This design was run with modified .lib files in place of the original ASAP7 PDK's. Gate delays, capacitances and power were changed (see the excerpt below), so these are not the results of the original ASAP7. The PDK's .lef, .gds and wire RC files are unchanged.

`src/rtl/ram_arbiter.sv`:
```
// ram_arbiter: shares one RAM controller command port between the display
// reader (port 0), the camera frame writer (port 1) and the HDR tone-map
// writer (port 2). Each port owns a one-deep pending slot. Port 0 has fixed
// top priority; ports 1 and 2 alternate round-robin.
// Optional build macro: ARB_DROP_CNT_EN adds saturating per-writer counters
// of request pulses dropped on a full slot.
module ram_arbiter #(
  parameter int AW     = 25,
  parameter int DW     = 256,
  parameter int SETTLE = 2
) (
  input  logic          clk,
  input  logic          rst,
  input  logic          rd_req,
  input  logic [AW-1:0] rd_address,
  output logic          rd_valid,
  output logic [DW-1:0] rd_data,
  input  logic          cam_wr_req,
  input  logic [AW-1:0] cam_wr_address,
  input  logic [DW-1:0] cam_wr_data,
  input  logic          hdr_wr_req,
  input  logic [AW-1:0] hdr_wr_address,
  input  logic [DW-1:0] hdr_wr_data,
  output logic          cam_busy,
  output logic          hdr_busy,
`ifdef ARB_DROP_CNT_EN
  output logic [15:0]   cam_drop_cnt,
  output logic [15:0]   hdr_drop_cnt,
`endif
  output logic          ram_wr_req,
  output logic          ram_rd_req,
  output logic [AW-1:0] ram_address,
  output logic [DW-1:0] ram_wr_data,
  input  logic          ram_busy_in,
  input  logic          ram_rd_valid,
  input  logic [DW-1:0] ram_rd_data
);

  localparam int CW = (SETTLE > 1) ? $clog2(SETTLE) : 1;

  typedef enum logic [1:0] {ST_IDLE, ST_ISSUE, ST_SETTLE, ST_WAIT} state_t;
  typedef enum logic [1:0] {P_RD = 2'd0, P_CAM = 2'd1, P_HDR = 2'd2} port_t;

  state_t        state;
  port_t         win;
  logic          rr_hdr;     // 0: camera favoured, 1: HDR favoured
  logic [CW-1:0] cnt;

  logic [2:0]    pending;
  logic [2:0]    req;
  logic [2:0]    clear;
  logic [2:0]    load;

  logic [AW-1:0] rd_addr_q;
  logic [AW-1:0] cam_addr_q;
  logic [AW-1:0] hdr_addr_q;
  logic [DW-1:0] cam_data_q;
  logic [DW-1:0] hdr_data_q;

  assign req   = {hdr_wr_req, cam_wr_req, rd_req};
  // The winner's slot empties on the ISSUE edge; a pulse on that same edge
  // refills it, so load is allowed when the slot is empty or being cleared.
  assign clear = (state == ST_ISSUE) ? (3'b001 << win) : 3'b000;
  assign load  = req & (~pending | clear);

  assign cam_busy = pending[1];
  assign hdr_busy = pending[2];

  // Pending flags: set on an accepted pulse, cleared when the slot issues.
  always_ff @(posedge clk or posedge rst) begin
    if (rst) begin
      pending <= 3'b000;
    end else begin
      // NOTE: sequential state uses non-blocking assignments so every
      // block sees the pre-edge values of pending/state/win.
      pending <= (pending & ~clear) | load;
    end
  end

  // Slot payload capture, qualified by the pending flags.
  always_ff @(posedge clk) begin
    // NOTE: payload registers carry no reset; they are only ever read
    // while their pending bit is set, and pending is reset.
    if (load[0]) rd_addr_q <= rd_address;
    if (load[1]) begin
      cam_addr_q <= cam_wr_address;
      cam_data_q <= cam_wr_data;
    end
    if (load[2]) begin
      hdr_addr_q <= hdr_wr_address;
      hdr_data_q <= hdr_wr_data;
    end
  end

  // Command FSM: arbitration, issue, settle count and completion tracking.
  always_ff @(posedge clk or posedge rst) begin
    if (rst) begin
      state       <= ST_IDLE;
      win         <= P_RD;
      rr_hdr      <= 1'b0;
      cnt         <= '0;
      ram_wr_req  <= 1'b0;
      ram_rd_req  <= 1'b0;
      ram_address <= '0;
      ram_wr_data <= '0;
      rd_valid    <= 1'b0;
      rd_data     <= '0;
    end else begin
      ram_wr_req <= 1'b0;
      ram_rd_req <= 1'b0;
      rd_valid   <= 1'b0;
      case (state)
        ST_IDLE: begin
          if ((|pending) && !ram_busy_in) begin
            if (pending[0]) begin
              win <= P_RD;
            end else if (pending[1] && (!rr_hdr || !pending[2])) begin
              win    <= P_CAM;
              rr_hdr <= 1'b1;
            end else begin
              win    <= P_HDR;
              rr_hdr <= 1'b0;
            end
            state <= ST_ISSUE;
          end
        end
        ST_ISSUE: begin
          case (win)
            P_RD: begin
              ram_rd_req  <= 1'b1;
              ram_address <= rd_addr_q;
            end
            P_CAM: begin
              ram_wr_req  <= 1'b1;
              ram_address <= cam_addr_q;
              ram_wr_data <= cam_data_q;
            end
            default: begin
              ram_wr_req  <= 1'b1;
              ram_address <= hdr_addr_q;
              ram_wr_data <= hdr_data_q;
            end
          endcase
          cnt   <= '0;
          state <= ST_SETTLE;
        end
        ST_SETTLE: begin
          if (cnt == CW'(SETTLE - 1)) state <= ST_WAIT;
          else                        cnt   <= cnt + 1'b1;
        end
        ST_WAIT: begin
          if (win == P_RD) begin
            if (ram_rd_valid) begin
              rd_valid <= 1'b1;
              rd_data  <= ram_rd_data;
              state    <= ST_IDLE;
            end
          end else if (!ram_busy_in) begin
            state <= ST_IDLE;
          end
        end
        default: state <= ST_IDLE;
      endcase
    end
  end

`ifdef ARB_DROP_CNT_EN
  logic cam_drop;
  logic hdr_drop;
  assign cam_drop = cam_wr_req & pending[1] & ~clear[1];
  assign hdr_drop = hdr_wr_req & pending[2] & ~clear[2];

  // Saturating counters of pulses lost on a full slot.
  always_ff @(posedge clk or posedge rst) begin
    if (rst) begin
      cam_drop_cnt <= 16'h0000;
      hdr_drop_cnt <= 16'h0000;
    end else begin
      if (cam_drop && cam_drop_cnt != 16'hFFFF) cam_drop_cnt <= cam_drop_cnt + 16'h0001;
      if (hdr_drop && hdr_drop_cnt != 16'hFFFF) hdr_drop_cnt <= hdr_drop_cnt + 16'h0001;
    end
  end
`endif

endmodule

```
`config.mk`:
```
export PLATFORM = asap7
export DESIGN_NAME = ram_arbiter
export DESIGN_NICKNAME = d
export VERILOG_FILES = /design/src/rtl/ram_arbiter.sv
export SDC_FILE = /design/constraint.sdc
export NUM_CORES = 1
export LEC_CHECK = 0
export ABC_AREA = 1
export BUFFER_PORTS_ARGS = -buffer_cell BUFx4_ASAP7_75t_R
export CAP_MARGIN = 20
export CORE_UTILIZATION = 40
export CORNER = WC
export DETAILED_ROUTE_END_ITERATION = 10
export GPL_ROUTABILITY_DRIVEN = 0
export HOLD_SLACK_MARGIN = 10.0
export PLACE_DENSITY = 0.72
export SLEW_MARGIN = 30
export SYNTH_ARGS = -nofsm -noshare
export SYNTH_HDL_FRONTEND = slang
export SYNTH_SLANG_ARGS = --single-unit
export WC_NLDM_LIB_FILES = /design/modified/asap7sc7p5t_AO_RVT_SS_nldm_211120.lib /design/modified/asap7sc7p5t_INVBUF_RVT_SS_nldm_220122.lib /design/modified/asap7sc7p5t_OA_RVT_SS_nldm_211120.lib /design/modified/asap7sc7p5t_SIMPLE_RVT_SS_nldm_211120.lib /design/modified/asap7sc7p5t_SEQ_RVT_SS_nldm_220123.lib
```
`constraint.sdc`:
```
# times in ps, capacitances in fF
create_clock -name clk -period 6380 [get_ports clk]
set_input_delay 957 -clock clk [delete_from_list [all_inputs] [get_ports clk]]
set_output_delay 957 -clock clk [all_outputs]
set_load 1 [all_outputs]
```
`asap7_excerpts/config.mk`:
```
# Excerpt of asap7/config.mk
# The design's config.mk overrides what is set with ?=.
export DONT_USE_CELLS          = *x1p*_ASAP7* *xp*_ASAP7*
export DONT_USE_CELLS          += SDF* ICG*
export IO_PLACER_H             ?= M4
export IO_PLACER_V             ?= M5
export MIN_ROUTING_LAYER       ?= M2
export MIN_CLK_ROUTING_LAYER   ?= M4
export MAX_ROUTING_LAYER       ?= M7
```
`asap7_excerpts/tech.lef`:
```
# Excerpt of asap7/lef/asap7_tech_1x_201209.lef
LAYER M2
  TYPE ROUTING ;
  DIRECTION HORIZONTAL ;
  WIDTH 0.018 ;
  PITCH 0.045 0.036 ;
END M2
LAYER M3
  TYPE ROUTING ;
  DIRECTION VERTICAL ;
  PITCH 0.036 ;
  WIDTH 0.018 ;
END M3
LAYER M4
  TYPE ROUTING ;
  DIRECTION HORIZONTAL ;
  PITCH 0.048 ;
  WIDTH 0.024 ;
END M4
LAYER M5
  TYPE ROUTING ;
  DIRECTION VERTICAL ;
  PITCH 0.048 ;
  WIDTH 0.024 ;
END M5
LAYER M6
  TYPE ROUTING ;
  DIRECTION HORIZONTAL ;
  PITCH 0.064 ;
  WIDTH 0.032 ;
END M6
LAYER M7
  TYPE ROUTING ;
  DIRECTION VERTICAL ;
  PITCH 0.064 ;
  WIDTH 0.032 ;
  TYPE ROUTING ;
  DIRECTION VERTICAL ;
END M7
# Excerpt of asap7/lef/asap7sc7p5t_28_R_1x_220121a.lef
SITE asap7sc7p5t
  CLASS CORE ;
  SIZE 0.054 BY 0.270 ;
END asap7sc7p5t
```
`asap7_excerpts/setRC.tcl`:
```
# Excerpt of asap7/setRC.tcl
# kohm/um and fF/um, for estimates until the routed wires are extracted.
set_layer_rc -layer M2 -resistance 4.62311E-02 -capacitance 1.84542E-01
set_layer_rc -layer M3 -resistance 3.63251E-02 -capacitance 1.53955E-01
set_layer_rc -layer M4 -resistance 2.03083E-02 -capacitance 1.89434E-01
set_layer_rc -layer M5 -resistance 1.93005E-02 -capacitance 1.71593E-01
set_layer_rc -layer M6 -resistance 1.18619E-02 -capacitance 1.76146E-01
set_layer_rc -layer M7 -resistance 1.25311E-02 -capacitance 1.47030E-01
set_wire_rc -signal -resistance 3.23151E-02 -capacitance 1.73323E-01
set_wire_rc -clock -resistance 5.13971E-02 -capacitance 1.44549E-01
```
`asap7_excerpts/modified/cells.lib`:
```
/* modified .lib (not the original values) */
/* An excerpt, not the whole library; the values are the modified ones that the flow read. Cells:
   for some kinds of gate, the type with the most instances after synthesis (run 1). Some cells of
   the worst setup path after synthesis (run 1) are included. Delay tables are given for some arcs
   of that path, cut to the rows and columns near its slews and loads. Further tables are examples,
   with their first few index points only. All files have the units and conditions of the first.
   Everything else is left out. */
/* /design/modified/asap7sc7p5t_AO_RVT_SS_nldm_211120.lib (modified) */
library (asap7sc7p5t_AO_RVT_SS_nldm_211120) {
  delay_model : table_lookup;
  capacitive_load_unit (1,ff);
  leakage_power_unit : "1pW";
  time_unit : "1ps";
  voltage_unit : "1V";
  input_threshold_pct_fall : 50;
  input_threshold_pct_rise : 50;
  nom_voltage : 0.63;
  output_threshold_pct_fall : 50;
  output_threshold_pct_rise : 50;
  slew_lower_threshold_pct_fall : 10;
  slew_lower_threshold_pct_rise : 10;
  slew_upper_threshold_pct_fall : 90;
  slew_upper_threshold_pct_rise : 90;
  lu_table_template (delay_template_7x7_x1) {
    variable_1 : input_net_transition;
    variable_2 : total_output_net_capacitance;
  }
  cell (AO21x1_ASAP7_75t_R) {
    area : 0.08748;
    leakage_power () {
      value : 1148.81;
    }
    pin (Y) {
      direction : output;
      function : "(A1 * A2) + (B)";
      max_capacitance : 46.08;
      timing () {
        related_pin : "A1";
        timing_sense : positive_unate;
        timing_type : combinational;
        cell_rise (delay_template_7x7_x1) {
          index_1 ("5, 10, 20");
          index_2 ("0.72, 1.44, 2.88");
          values ( \
            "18.6431, 22.6102, 29.9192", \
            "19.5971, 23.5666, 30.8745", \
            "21.4423, 25.3859, 32.6963" \
          );
        }
      }
    }
    pin (A1) {
      direction : input;
      capacitance : 0.509361;
    }
    pin (A2) {
      direction : input;
      capacitance : 0.522969;
    }
    pin (B) {
      direction : input;
      capacitance : 0.52385;
    }
  }
}
/* /design/modified/asap7sc7p5t_INVBUF_RVT_SS_nldm_220122.lib (modified) */
library (asap7sc7p5t_INVBUF_RVT_SS_nldm_211120) {
  lu_table_template (delay_template_7x7_x1) {
    variable_1 : input_net_transition;
    variable_2 : total_output_net_capacitance;
  }
  cell (BUFx2_ASAP7_75t_R) {
    area : 0.0729;
    leakage_power () {
      value : 1018.39;
    }
    pin (Y) {
      direction : output;
      function : "A";
      max_capacitance : 92.16;
      timing () {
        related_pin : "A";
        timing_sense : positive_unate;
        timing_type : combinational;
        cell_rise (delay_template_7x7_x1) {
          index_1 ("40, 80");
          index_2 ("5.76, 11.52, 23.04");
          values ( \
            "35.6553, 48.4936, 74.0308", \
            "42.8778, 55.8066, 81.2599" \
          );
        }
        cell_fall (delay_template_7x7_x1) {
          index_1 ("5, 10");
          index_2 ("2.88, 5.76, 11.52");
          values ( \
            "22.3127, 27.7635, 37.742", \
            "23.4423, 28.9008, 38.8895" \
          );
        }
      }
    }
    pin (A) {
      direction : input;
      capacitance : 0.541955;
    }
  }
  cell (INVx1_ASAP7_75t_R) {
    area : 0.04374;
    leakage_power () {
      value : 353.579;
    }
    pin (Y) {
      direction : output;
      function : "!A";
      max_capacitance : 46.08;
    }
    pin (A) {
      direction : input;
      capacitance : 0.833423;
    }
  }
  cell (INVx2_ASAP7_75t_R) {
    area : 0.05832;
    pin (Y) {
      direction : output;
      function : "!A";
      max_capacitance : 92.16;
      timing () {
        related_pin : "A";
        timing_sense : negative_unate;
        timing_type : combinational;
        cell_rise (delay_template_7x7_x1) {
          index_1 ("20, 40");
          index_2 ("5.76, 11.52");
          values ( \
            "28.382, 46.5547", \
            "35.8029, 53.9565" \
          );
        }
      }
    }
    pin (A) {
      direction : input;
      capacitance : 1.59748;
    }
  }
}
/* /design/modified/asap7sc7p5t_OA_RVT_SS_nldm_211120.lib (modified) */
library (asap7sc7p5t_OA_RVT_SS_nldm_211120) {
  lu_table_template (delay_template_7x7_x1) {
    variable_1 : input_net_transition;
    variable_2 : total_output_net_capacitance;
  }
  power_lut_template (power_template_7x7_x1) {
    variable_1 : input_transition_time;
    variable_2 : total_output_net_capacitance;
  }
  cell (OAI21x1_ASAP7_75t_R) {
    area : 0.11664;
    leakage_power () {
      value : 1069.16;
    }
    pin (Y) {
      direction : output;
      function : "(!A1 * !A2) + (!B)";
      max_capacitance : 46.08;
      timing () {
        related_pin : "A1";
        timing_sense : negative_unate;
        timing_type : combinational;
        cell_fall (delay_template_7x7_x1) {
          index_1 ("20, 40, 80");
          index_2 ("0.72, 1.44");
          values ( \
            "9.08126, 11.2899", \
            "11.3016, 13.9163", \
            "14.5005, 17.8982" \
          );
        }
      }
      internal_power () {
        related_pin : "B";
        when : "(!A1 * A2)";
        rise_power (power_template_7x7_x1) {
          index_1 ("5, 10");
          index_2 ("0.72, 1.44");
          values ( \
            "0.210854, 0.213492", \
            "0.207106, 0.209738" \
          );
        }
      }
    }
    pin (A1) {
      direction : input;
      capacitance : 1.50123;
    }
    pin (A2) {
      direction : input;
      capacitance : 1.27658;
    }
    pin (B) {
      direction : input;
      capacitance : 1.70464;
    }
  }
}
/* /design/modified/asap7sc7p5t_SIMPLE_RVT_SS_nldm_211120.lib (modified) */
library (asap7sc7p5t_SIMPLE_RVT_SS_nldm_211120) {
  lu_table_template (delay_template_7x7_x1) {
    variable_1 : input_net_transition;
    variable_2 : total_output_net_capacitance;
  }
  power_lut_template (power_template_7x7_x1) {
    variable_1 : input_transition_time;
    variable_2 : total_output_net_capacitance;
  }
  cell (AND3x1_ASAP7_75t_R) {
    area : 0.08748;
    leakage_power () {
      value : 829.29;
    }
    pin (Y) {
      direction : output;
      function : "(A * B * C)";
      max_capacitance : 46.08;
      timing () {
        related_pin : "A";
        timing_sense : positive_unate;
        timing_type : combinational;
        cell_rise (delay_template_7x7_x1) {
          index_1 ("5, 10");
          index_2 ("0.72, 1.44, 2.88");
          values ( \
            "17.476, 20.6552, 26.1705", \
            "18.1357, 21.2961, 26.8272" \
          );
        }
      }
    }
    pin (A) {
      direction : input;
      capacitance : 0.619995;
    }
    pin (B) {
      direction : input;
      capacitance : 0.57758;
    }
    pin (C) {
      direction : input;
      capacitance : 0.576688;
    }
  }
  cell (MAJx2_ASAP7_75t_R) {
    area : 0.13122;
    leakage_power () {
      value : 1264.61;
    }
    pin (Y) {
      direction : output;
      function : "(A * B) + (A * C) + (B * C)";
      max_capacitance : 92.16;
      timing () {
        related_pin : "A";
        timing_sense : positive_unate;
        timing_type : combinational;
        cell_rise (delay_template_7x7_x1) {
          index_1 ("5, 10, 20");
          index_2 ("1.44, 2.88");
          values ( \
            "31.3929, 37.2235", \
            "32.903, 38.7174", \
            "36.0682, 41.8698" \
          );
        }
      }
    }
    pin (A) {
      direction : input;
      capacitance : 0.772673;
    }
    pin (B) {
      direction : input;
      capacitance : 1.45426;
    }
    pin (C) {
      direction : input;
      capacitance : 1.22684;
    }
  }
  cell (NAND2x1_ASAP7_75t_R) {
    area : 0.08748;
    leakage_power () {
      value : 775.124;
    }
    pin (Y) {
      direction : output;
      function : "(!A) + (!B)";
      max_capacitance : 46.08;
      timing () {
        related_pin : "A";
        timing_sense : negative_unate;
        timing_type : combinational;
        cell_rise (delay_template_7x7_x1) {
          index_1 ("10, 20, 40");
          index_2 ("0.72, 1.44");
          values ( \
            "9.8851, 12.7336", \
            "11.9901, 14.8213", \
            "15.9579, 19.2003" \
          );
        }
      }
      internal_power () {
        related_pin : "B";
        rise_power (power_template_7x7_x1) {
          index_1 ("5, 10");
          index_2 ("0.72, 1.44");
          values ( \
            "0.156382, 0.161274", \
            "0.14996, 0.156084" \
          );
        }
      }
    }
    pin (A) {
      direction : input;
      capacitance : 1.08213;
    }
    pin (B) {
      direction : input;
      capacitance : 1.0816;
    }
  }
  cell (NOR2x1_ASAP7_75t_R) {
    area : 0.08748;
    leakage_power () {
      value : 595.113;
    }
    pin (Y) {
      direction : output;
      function : "(!A * !B)";
      max_capacitance : 46.08;
      timing () {
        related_pin : "A";
        timing_sense : negative_unate;
        timing_type : combinational;
        cell_rise (delay_template_7x7_x1) {
          index_1 ("5, 10");
          index_2 ("0.72, 1.44, 2.88");
          values ( \
            "7.39069, 9.85524, 14.7306", \
            "8.2557, 10.7385, 15.6339" \
          );
        }
      }
    }
    pin (A) {
      direction : input;
      capacitance : 1.29748;
    }
    pin (B) {
      direction : input;
      capacitance : 1.3188;
    }
  }
  cell (TIEHIx1_ASAP7_75t_R) {
    area : 0.04374;
    leakage_power () {
      value : 0.925386;
    }
    pin (H) {
      direction : output;
      function : "1";
    }
  }
}
/* /design/modified/asap7sc7p5t_SEQ_RVT_SS_nldm_220123.lib (modified) */
library (asap7sc7p5t_SEQ_RVT_SS_nldm_220123) {
  lu_table_template (delay_template_7x7) {
    variable_1 : input_net_transition;
    variable_2 : total_output_net_capacitance;
  }
  power_lut_template (passive_power_template_7x1) {
    variable_1 : input_transition_time;
  }
  cell (DFFHQNx1_ASAP7_75t_R) {
    area : 0.2916;
    leakage_power () {
      value : 1322.26;
    }
    pin (QN) {
      direction : output;
      function : "IQN";
      max_capacitance : 46.08;
      timing () {
        related_pin : "CLK";
        timing_sense : non_unate;
        timing_type : rising_edge;
        cell_rise (delay_template_7x7) {
          index_1 ("5, 10, 20");
          index_2 ("0.72, 1.44");
          values ( \
            "45.4697, 50.5129", \
            "46.6623, 51.7021", \
            "49.0913, 54.1278" \
          );
        }
      }
    }
    pin (CLK) {
      direction : input;
      capacitance : 0.647625;
      internal_power () {
        when : "(!D * !QN)";
        fall_power (passive_power_template_7x1) {
          index_1 ("5, 10, 20");
          values ( \
            "0.546075, 0.543531, 0.538573" \
          );
        }
      }
    }
    pin (D) {
      direction : input;
      capacitance : 0.760853;
    }
    ff (IQN,IQNN) {
      clocked_on : "CLK";
      next_state : "!D";
    }
  }
}
```
The following results are with the modified .lib, not the original.
The excerpt's cells in the synthesized netlist (run 1).
Instances and area: INVx1 (count 1137, total area 49.732 um^2); OAI21x1 (count 1105, total area 128.887 um^2); NAND2x1 (count 599, total area 52.401 um^2); DFFHQNx1 (count 587, total area 171.169 um^2); AND3x1 (count 514, total area 44.965 um^2); AO21x1 (count 512, total area 44.790 um^2); BUFx2 (count 405, total area 29.524 um^2); NOR2x1 (count 31, total area 2.712 um^2); INVx2 (count 4, total area 0.233 um^2); MAJx2 (count 1, total area 0.131 um^2); TIEHIx1 (count 1, total area 0.044 um^2); types not in the excerpt (15) (count 1351, total area 325.528 um^2); all cells (count 6247, total area 850.116 um^2).

Worst setup path after synthesis (run 1), arc by arc. Ideal clock, no wire load.

Path type: input to register. Input arrival: 957.0 ps.

Arc by arc: BUFx2 (arc A to Y, edges fall to fall, input transition 0.0 ps, load 9.27 fF, cell delay 32.7 ps); INVx2 (arc A to Y, edges fall to rise, input transition 36.2 ps, load 10.09 fF, cell delay 48.0 ps); BUFx2 (arc A to Y, edges rise to rise, input transition 75.2 ps, load 15.01 fF, cell delay 62.6 ps); OAI21x1 (arc A1 to Y, edges rise to fall, input transition 77.1 ps, load 1.04 fF, cell delay 15.8 ps); NAND2x1 (arc A to Y, edges fall to rise, input transition 16.8 ps, load 0.76 fF, cell delay 11.5 ps).

Arrival time: 1127.6 ps. Required time: 6361.4 ps. Setup slack: 5233.7 ps.

The following results are with the modified .lib, not the original.
==> results of run 1 <==
[logic make-up (layout without fill, tap and decap cells)]
logic type      after synthesis  after routing  share of synthesized area
simple gates               1737           1737                      0.229
flops                      1136           1136                      0.446
other cells                   1            549                  0.0000515
fa+ha+maj                     1              1                   0.000154
compound gates             1699           1699                      0.216
buf+inv                    1673           2861                      0.108
[final cells by class]
cell class	instances	area, µm²
multi-input cells	3437	379
tie cells	549	24.0
fillers	9862	1050
clock inverters	25	2.33
flip-flops and latches	1136	379
inverters	1143	50.3
well taps	426	12.4
clock buffers	107	36.0
repair buffers	1586	184
[power groups by stage]
stage | logic, mW | clock network (mW) | registers, mW
2_1_floorplan | 0.298 | 0 | 0.410
3_3_place_gp | 0.409 | 0 | 0.411
3_5_place_dp | 0.415 | 0 | 0.412
4_1_cts | 0.417 | 0.180 | 0.407
5_1_grt | 0.448 | 0.185 | 0.411
6_report | 0.431 | 0.179 | 0.407
[per-layer routing]
| metal | GRT usage | wire length (µm) | share of wire | up-vias |
|---|---|---|---|---|
| M7 | 0 | 0 | 0 | - |
| M1 | - | - | - | 22759 |
| M2 | 0.271 | 8110 | 0.30 | 35511 |
| M4 | 0.0599 | 3810 | 0.14 | 1046 |
| M5 | 0.0522 | 1750 | 0.065 | 14 |
| M3 | 0.275 | 13100 | 0.49 | 4965 |
| M6 | 0 | 6 | 0.00022 | 0 |
[path summary, 6_finish.rpt]
kind / from / slack (ps) / cells past startpoint / endpoint
worst max-delay path: rst / 4938 / 10 / rd_data[222]$_DFFE_PP0P_
worst min-delay path: rr_hdr$_DFFE_PP0P_ / 56 / 1 / rr_hdr$_DFFE_PP0P_
worst max register to register: win[0]$_DFFE_PP0P_ / 5485 / 10 / cam_data_q[125]$_DFFE_PP_
worst min register to register: rr_hdr$_DFFE_PP0P_ / 56 / 1 / rr_hdr$_DFFE_PP0P_
max in group clk: cam_wr_req / 4971 / 8 / cam_data_q[155]$_DFFE_PP_
min in group asynchronous: rst / 914 / 2 / ram_wr_data[168]$_DFFE_PP0P_
[through the flow]
step | total power, mW | hold WS [ps] | setup slack, ps | cell area [µm²] | std cells
floorplan | 0.708 | 54.2 | 1651 | 874 | 6795
global placement | 0.820 | 55.7 | 4829 | 998 | 8183
detailed placement | 0.827 | 56.3 | 4844 | 1010 | 8210
CTS | 1.00 | 55.3 | 4946 | 1040 | 8342
global route | 1.04 | 58.1 | 4943 | 1070 | 8409
finish | 1.02 | 56.0 | 4938 | 1070 | 8409
[registers in the layout (all words and copies together) (netlist names)]
signal,cells
ram_wr_req,1
ram_address,25
rr_hdr,1
hdr_addr_q,25
state,2
pending,3
cam_data_q,256
hdr_data_q,256
rd_addr_q,25
ram_rd_req,1
cnt,1
cam_addr_q,25
win,2
ram_wr_data,256
rd_data,256
rd_valid,1
[synth_stat cells]
master | number | area (µm²)
AND2x2 | 3 | 0.262
AND3x1 | 514 | 45.0
AND4x1 | 1 | 0.102
AO21x1 | 512 | 44.8
AOI21x1 | 30 | 3.50
AOI22x1 | 25 | 3.65
BUFx2 | 405 | 29.5
BUFx3 | 91 | 7.96
BUFx4f | 12 | 1.40
BUFx5 | 1 | 0.117
BUFx6f | 21 | 3.06
DFFASRHQNx1 | 549 | 208
DFFHQNx1 | 587 | 171
INVx1 | 1137 | 49.7
INVx2 | 4 | 0.233
INVx3 | 1 | 0.0729
INVx5 | 1 | 0.102
MAJx2 | 1 | 0.131
NAND2x1 | 599 | 52.4
NAND2x2 | 1 | 0.146
NAND3x1 | 587 | 94.1
NOR2x1 | 31 | 2.71
NOR2x2 | 1 | 0.146
OA21x2 | 27 | 2.76
OAI21x1 | 1105 | 129
TIEHIx1 | 1 | 0.0437
[worst max-delay path: cells and delay by family]
family | cells | cell delay, ps
buf+inv | 10 | 474
==> flow_metrics.tcl, run 1 <==
set metrics [dict create \
    die_area_um2 2310 \
    grt_first_pass_wirelength_um 37700 \
    ir_drop_mv 0.348 \
    power.internal_mw 0.635 \
    min_period_over_period 0.226 \
    clk_latency_ps 93 \
    drt_first_iter_violations 1336 \
    synthesis.area_um2 850 \
    setup.worst_path.start_class "input pin" \
    rsz0062_at_grt "false" \
    grt_pass1_vias 57386 \
    final_cell_mix "1390 x BUFx4, 1135 x INVx1, 1105 x OAI21x1, 599 x NAND2x1" \
    fin_tns_setup_ps 0 \
    endpoint_kind "asynchronous set/reset pin" \
    cp_cell_sequence "BUFx4 > INVx3 > BUFx5 > BUFx16f > BUFx6f > BUFx24 > BUFx3 > BUFx5 > BUFx24 > BUFx16f" \
    avgSynthCellArea_um2 0.136 \
    vias 64295 \
    drtAntennaViolNets 0 \
    avgRoutedWirePerCell_um 3.18 \
    cts_setup_buffers 0 \
    worstPathRequired_ps 6480 \
    cts_hold_buf 0 \
    synth_seq_cells 1136 \
    grt_max_degree 195 \
    drcViolationCount 0 \
    path_max_fanout 44 \
    pin_count 1392 \
    synth.yosys.seq_area_share 0.446 \
    switching_power_mw 0.376 \
    slowest_stage "BUFx3" \
    worst_pin_slew_ps 296 \
    core_um2 2110 \
    finalWirelength_um 26800 \
    post-route-util 0.505 \
    power_frac_seq 0.400 \
    max_slew_margin 0.0747 \
    cts.path.max_buffers 3 \
    fmax_mhz 693 \
    ctsResizeCount 0 \
    finalCriticalPeriod_ps 1442 \
    initial_core_util 0.402 \
    synth_cell_type_count 26 \
    numCtsBuffers 73 \
    slew_violations 0 \
    fp.dieW_um 48.1 \
    maxCapViolCount 0 \
    dr.pass1.iters 6 \
    dpl.hpwl_um 19900 \
    htree_levels 3 \
    fin_skew_ps 11.4 \
    hp-class "flip-flop to flip-flop" \
    die-height_um 48.1 \
    hold_viol_final 0 \
    num_rows 170 \
    power_leakage_nw 6280 \
    postSynthCellCount 6247 \
    gr-total-overflow 0 \
    viasPerCell 7.65 \
    pwr-share-comb 0.423 \
    status "complete, no violations" \
    antennaDiodeCount 0 \
    cts_sinks 1136 \
    cts_root_buf "BUFx16f" \
    powerDensity_nw_per_um2 953 \
    sw_frac_of_total 0.369 \
    ys_warn_count 1 \
    track_usage 0.134 \
    finalSetupViolCount 0 \
    crit_arrival_ps 1542 \
    syn2layout_area_growth_pct 25.5 \
    critical-path-max-stage-delay_ps 87 \
    path_class "input pin to asynchronous set/reset pin" \
    io_buffers 1391 \
    clockPowerShare 0.176 \
    cts.reportedPaths.clkPinSlew_ps 16 \
    nets 8776 \
    drive_gt1_frac 0.220 \
    final_common_cell "BUFx4" \
    cts_tree "done" \
]
(Power assumes the default switching activity.)
==> run 2: changes to the inputs <==
==> constraint.sdc (replaced) <==
# times in ps, capacitances in fF
create_clock -name clk -period 1390 [get_ports clk]
set_input_delay 208.5 -clock clk [delete_from_list [all_inputs] [get_ports clk]]
set_output_delay 208.5 -clock clk [all_outputs]
set_load 1 [all_outputs]
The following results are with the modified .lib, not the original.
==> flow_metrics.tcl, run 2 (same netlist as run 1, synthesis figures left out) <==
set metrics [dict create \
    max_slew_margin -0.0590 \
    regArea_um2 379 \
    cts_root_buf "BUFx16f" \
    multi_input_area_um2 379 \
    grt-busiest-layer "M2" \
    fill_cells 9984 \
    die_area_um2 2310 \
    htree_levels 3 \
    cts_setup_buffers 0 \
    final_common_cell "BUFx4" \
    grt_util_m3 0.274 \
    dpl.hpwl_um 20100 \
    status "finished, violations left" \
    drive_gt1_frac 0.220 \
    rsz0062_at_grt "false" \
    pin_count 1392 \
    cts_hold_buf 0 \
    ctsResizeCount 0 \
    drtAntennaViolNets 0 \
    finalWirelength_um 27100 \
    cts_tree "done" \
    setup.worst_path.start_class "flip-flop" \
    clk_latency_ps 94 \
    drcViolationCount 0 \
    fin_area_um2 1070 \
    grt_pass1_vias 56836 \
    power_leakage_nw 6270 \
    finalCriticalPeriod_ps 650 \
    io_buffers 1391 \
    grt_use_m4 0.0586 \
    core_um2 2110 \
    fin_skew_ps 12.1 \
    worstPathRequired_ps 1462 \
    fp.dieW_um 48.1 \
    min_period_over_period 0.468 \
    hp-class "flip-flop to flip-flop" \
    m2_usage 0.281 \
    track_usage 0.135 \
    antennaDiodeCount 0 \
    ir_drop_mv 1.75 \
    slew_violations 26 \
    num_rows 170 \
    finalSetupViolCount 0 \
    worst_pin_slew_ps 339 \
    initial_core_util 0.402 \
    cts_sinks 1136 \
    placed_area_um2 1010 \
    violations "slew limit" \
    final_cell_mix "1389 x BUFx4, 1136 x INVx1, 1105 x OAI21x1, 599 x NAND2x1" \
    syn2layout_area_growth_pct 25.5 \
    endpoint_kind "flip-flop" \
    path_class "flip-flop to flip-flop" \
    cts.reportedPaths.clkPinSlew_ps 16 \
    crit_arrival_ps 723 \
    vias 64361 \
    path_max_fanout 51 \
    nets 8772 \
    maxCapViolCount 0 \
    cts.path.max_buffers 3 \
    drt_first_iter_violations 1464 \
    avgRoutedWirePerCell_um 3.22 \
    fin_tns_setup_ps 0 \
    die-height_um 48.1 \
    hold_viol_final 0 \
    dr.pass1.iters 6 \
    gr-total-overflow 0 \
    grt_max_degree 109 \
    grt_first_pass_wirelength_um 38000 \
    numCtsBuffers 74 \
    powerDensity_nw_per_um2 4360 \
    fmax_mhz 1540 \
    viasPerCell 7.66 \
]
==> run 2: final cells by class <==
cell class	instances	share of cell area
Clock inverter	30	0.00268
Tie cell	549	0.0225
Timing Repair Buffer	1581	0.172
Inverter	1143	0.0473
Multi-Input combinational cell	3437	0.355
Clock buffer	105	0.0339
Tap cell	426	0.0116
Sequential cell	1136	0.355
==> run 2: stage by stage <==
stage | hold WS, ps | setup slack, ps | instances | util | power [mW]
2_1_floorplan | 54.2 | 246 | 6795 | - | 3.22
3_3_place_gp | 56.0 | 708 | 8185 | 0.472 | 3.74
3_5_place_dp | 56.5 | 719 | 8207 | 0.476 | 3.78
4_1_cts | 56.1 | 734 | 8342 | 0.494 | 4.61
5_1_grt | 58.2 | 729 | 8407 | 0.505 | 4.77
6_report | 57.8 | 740 | 8407 | 0.505 | 4.65
==> run 2: metal layers <==
metal	wire (µm)	up-vias
M7	0	-
M6	1	0
M5	1740	10
M4	3820	1029
M3	13100	5054
M2	8490	35515
M1	-	22753
==> run 2: worst max-delay path, cell delays in order (launching register included) <==
cell and delay [ps]:
DFFASRHQNx1 122, INVx11 69, NAND2x1 18, OAI21x1 94
BUFx2 116, BUFx5 88, NAND3x1 22, NAND2x1 13
==> run 2: worst paths after layout <==
check	depth (start not counted)	from	to	slack, ps
max in group asynchronous	6	rst	ram_wr_data[169]$_DFFE_PP0P_	952
hold reg to reg	1	rr_hdr$_DFFE_PP0P_	rr_hdr$_DFFE_PP0P_	58
min in group asynchronous	2	rst	ram_wr_data[108]$_DFFE_PP0P_	152
hold / removal	1	rr_hdr$_DFFE_PP0P_	rr_hdr$_DFFE_PP0P_	58
setup / recovery	7	win[0]$_DFFE_PP0P_	cam_data_q[167]$_DFFE_PP_	740
setup reg to reg	7	win[0]$_DFFE_PP0P_	cam_data_q[167]$_DFFE_PP_	740
==> run 2: where the power goes <==
| part | switching, mW | total, mW | leakage (nW) | internal [mW] |
|---|---|---|---|---|
| Sequential | 0.198 | 1.86 | 1240 | 1.67 |
| Combinational | 1.17 | 1.95 | 4580 | 0.781 |
| Clock | 0.366 | 0.834 | 453 | 0.468 |
==> run 3: changes to the inputs <==
==> constraint.sdc (replaced) <==
# times in ps, capacitances in fF
create_clock -name clk -period 651 [get_ports clk]
set_input_delay 97.65 -clock clk [delete_from_list [all_inputs] [get_ports clk]]
set_output_delay 97.65 -clock clk [all_outputs]
set_load 1 [all_outputs]
The following results are with the modified .lib, not the original.
==> flow_metrics.tcl, run 3 (same netlist as run 1, synthesis figures left out) <==
set metrics [dict create \
    power_leakage_nw 6090 \
    gr-total-overflow 0 \
    pin_count 1392 \
    io_buffers 1391 \
    place_inst 8250 \
    finalSetupViolCount 0 \
    cts.reportedPaths.clkPinSlew_ps 23 \
    crit_arrival_ps 549 \
    final_cell_mix "1390 x BUFx4, 1134 x INVx1, 1105 x OAI21x1, 599 x NAND2x1" \
    powerDensity_nw_per_um2 9330 \
    dp_slack_ps 182 \
    hold_viol_final 0 \
    cts.path.max_buffers 3 \
    cts_tree "done" \
    avgRoutedWirePerCell_um 3.25 \
    critical-path-max-stage-delay_ps 129 \
    m2_usage 0.285 \
    maxCapViolCount 0 \
    grt_max_degree 177 \
    numCtsBuffers 72 \
    worstPathRequired_ps 728 \
    path_max_fanout 85 \
    dpl.hpwl_um 20400 \
    drcViolationCount 0 \
    die-height_um 48.1 \
    die_area_um2 2310 \
    cts_setup_buffers 0 \
    grt_first_pass_wirelength_um 38200 \
    endpoint_kind "flip-flop" \
    grt_util_m3 0.278 \
    viasPerCell 7.68 \
    status "finished, violations left" \
    clk_latency_ps 93 \
    vias 64709 \
    reg2regPathDepth 5 \
    num_rows 170 \
    setup.worst_path.start_class "flip-flop" \
    syn2layout_area_growth_pct 24.5 \
    cp_cell_sequence "AND3x1 > NAND2x1 > BUFx10 > BUFx24 > AO21x1" \
    finalCriticalPeriod_ps 472 \
    final_common_cell "BUFx4" \
    ctsResizeCount 0 \
    fp.dieW_um 48.1 \
    fin_tns_setup_ps 0 \
    violations "slew limit" \
    max_slew_margin -0.0348 \
    initial_core_util 0.402 \
    cts_sinks 1136 \
    min_delay_path_depth 3 \
    dr.pass1.iters 6 \
    htree_levels 3 \
    drtAntennaViolNets 0 \
    fin_skew_ps 11.5 \
    slew_violations 29 \
    fmax_mhz 2120 \
    grt_use_m4 0.0596 \
    drive_gt1_frac 0.222 \
    min_period_over_period 0.725 \
    rsz0062_at_grt "false" \
    hp-class "input pin to flip-flop" \
    ir_drop_mv 3.68 \
    antennaDiodeCount 0 \
    cts_root_buf "BUFx16f" \
    core_um2 2110 \
    slowest_stage "DFFASRHQNx1" \
    fin_ws_ps 179 \
    grt_pass1_vias 56618 \
    nets 8787 \
    path_class "flip-flop to flip-flop" \
    track_usage 0.137 \
    grt-busiest-layer "M2" \
    finalWirelength_um 27300 \
    cts_hold_buf 0 \
    drt_first_iter_violations 1399 \
    fill_cells 9925 \
    finalNonFillerCells 8421 \
    worst_pin_slew_ps 331 \
]
[run 3: cell types whose count changed in the layout (fill, tap and decap cells not counted), moves of 3 or more]
| cell | delta |
|---|---|
| BUFx10 | +12 |
| BUFx12 | -3 |
| BUFx12f | -3 |
| BUFx16f | -15 |
| BUFx2 | +35 |
| BUFx24 | -19 |
| BUFx3 | +6 |
| BUFx5 | -10 |
| BUFx6f | +7 |
[run 3: layout make-up]
cell class / count / area (µm²) / area share
inverters: 1143 / 50.8 / 0.0480
clock inverters: 32 / 3.11 / 0.00293
multi-input cells: 3437 / 379 / 0.358
tie cells: 549 / 24.0 / 0.0227
well taps: 426 / 12.4 / 0.0117
flip-flops and latches: 1136 / 379 / 0.358
clock buffers: 100 / 35.4 / 0.0334
repair buffers: 1598 / 175 / 0.165
[run 3: metrics by stage]
stage	total power [mW]	hold WS, ps	cell area (µm²)	util
after global placement	8.01	55.7	1010	0.475
after detailed placement	8.06	57.2	1010	0.476
after global routing	10.1	21.7	1060	0.501
after CTS	9.80	12.0	1050	0.494
final	9.88	33.9	1060	0.501
after floorplan	6.86	54.2	874	-
[run 3: final timing paths]
kind	start	end	slack (ps)
max in group asynchronous	rst	rd_data[165]$_DFFE_PP0P_	384
min in group asynchronous	rst	rd_data[251]$_DFFE_PP0P_	39
min reg2reg	rr_hdr$_DFFE_PP0P_	rr_hdr$_DFFE_PP0P_	56
max	win[0]$_DFFE_PP0P_	rd_data[233]$_DFFE_PP0P_	179
min	cam_wr_data[89]	cam_data_q[89]$_DFFE_PP_	34
max reg2reg	win[0]$_DFFE_PP0P_	rd_data[233]$_DFFE_PP0P_	179
[run 3: power breakdown]
group	internal (mW)	switching, mW	total, mW
registers	3.55	0.426	3.98
logic	1.64	2.48	4.13
clock network	0.982	0.785	1.77
[run 3: metal layers]
| metal | wire, µm | vias up |
|---|---|---|
| M1 | - | 22782 |
| M2 | 8570 | 35695 |
| M6 | 10 | 0 |
| M7 | 0 | - |
| M5 | 1650 | 12 |
| M3 | 13200 | 5211 |
| M4 | 3910 | 1009 |
[run 3: critical path: cells and delay by family, from the launching register on]
family	cells	cell delay (ps)
flops	1	129
buf+inv	2	85
simple gates	2	107
compound gates	1	47
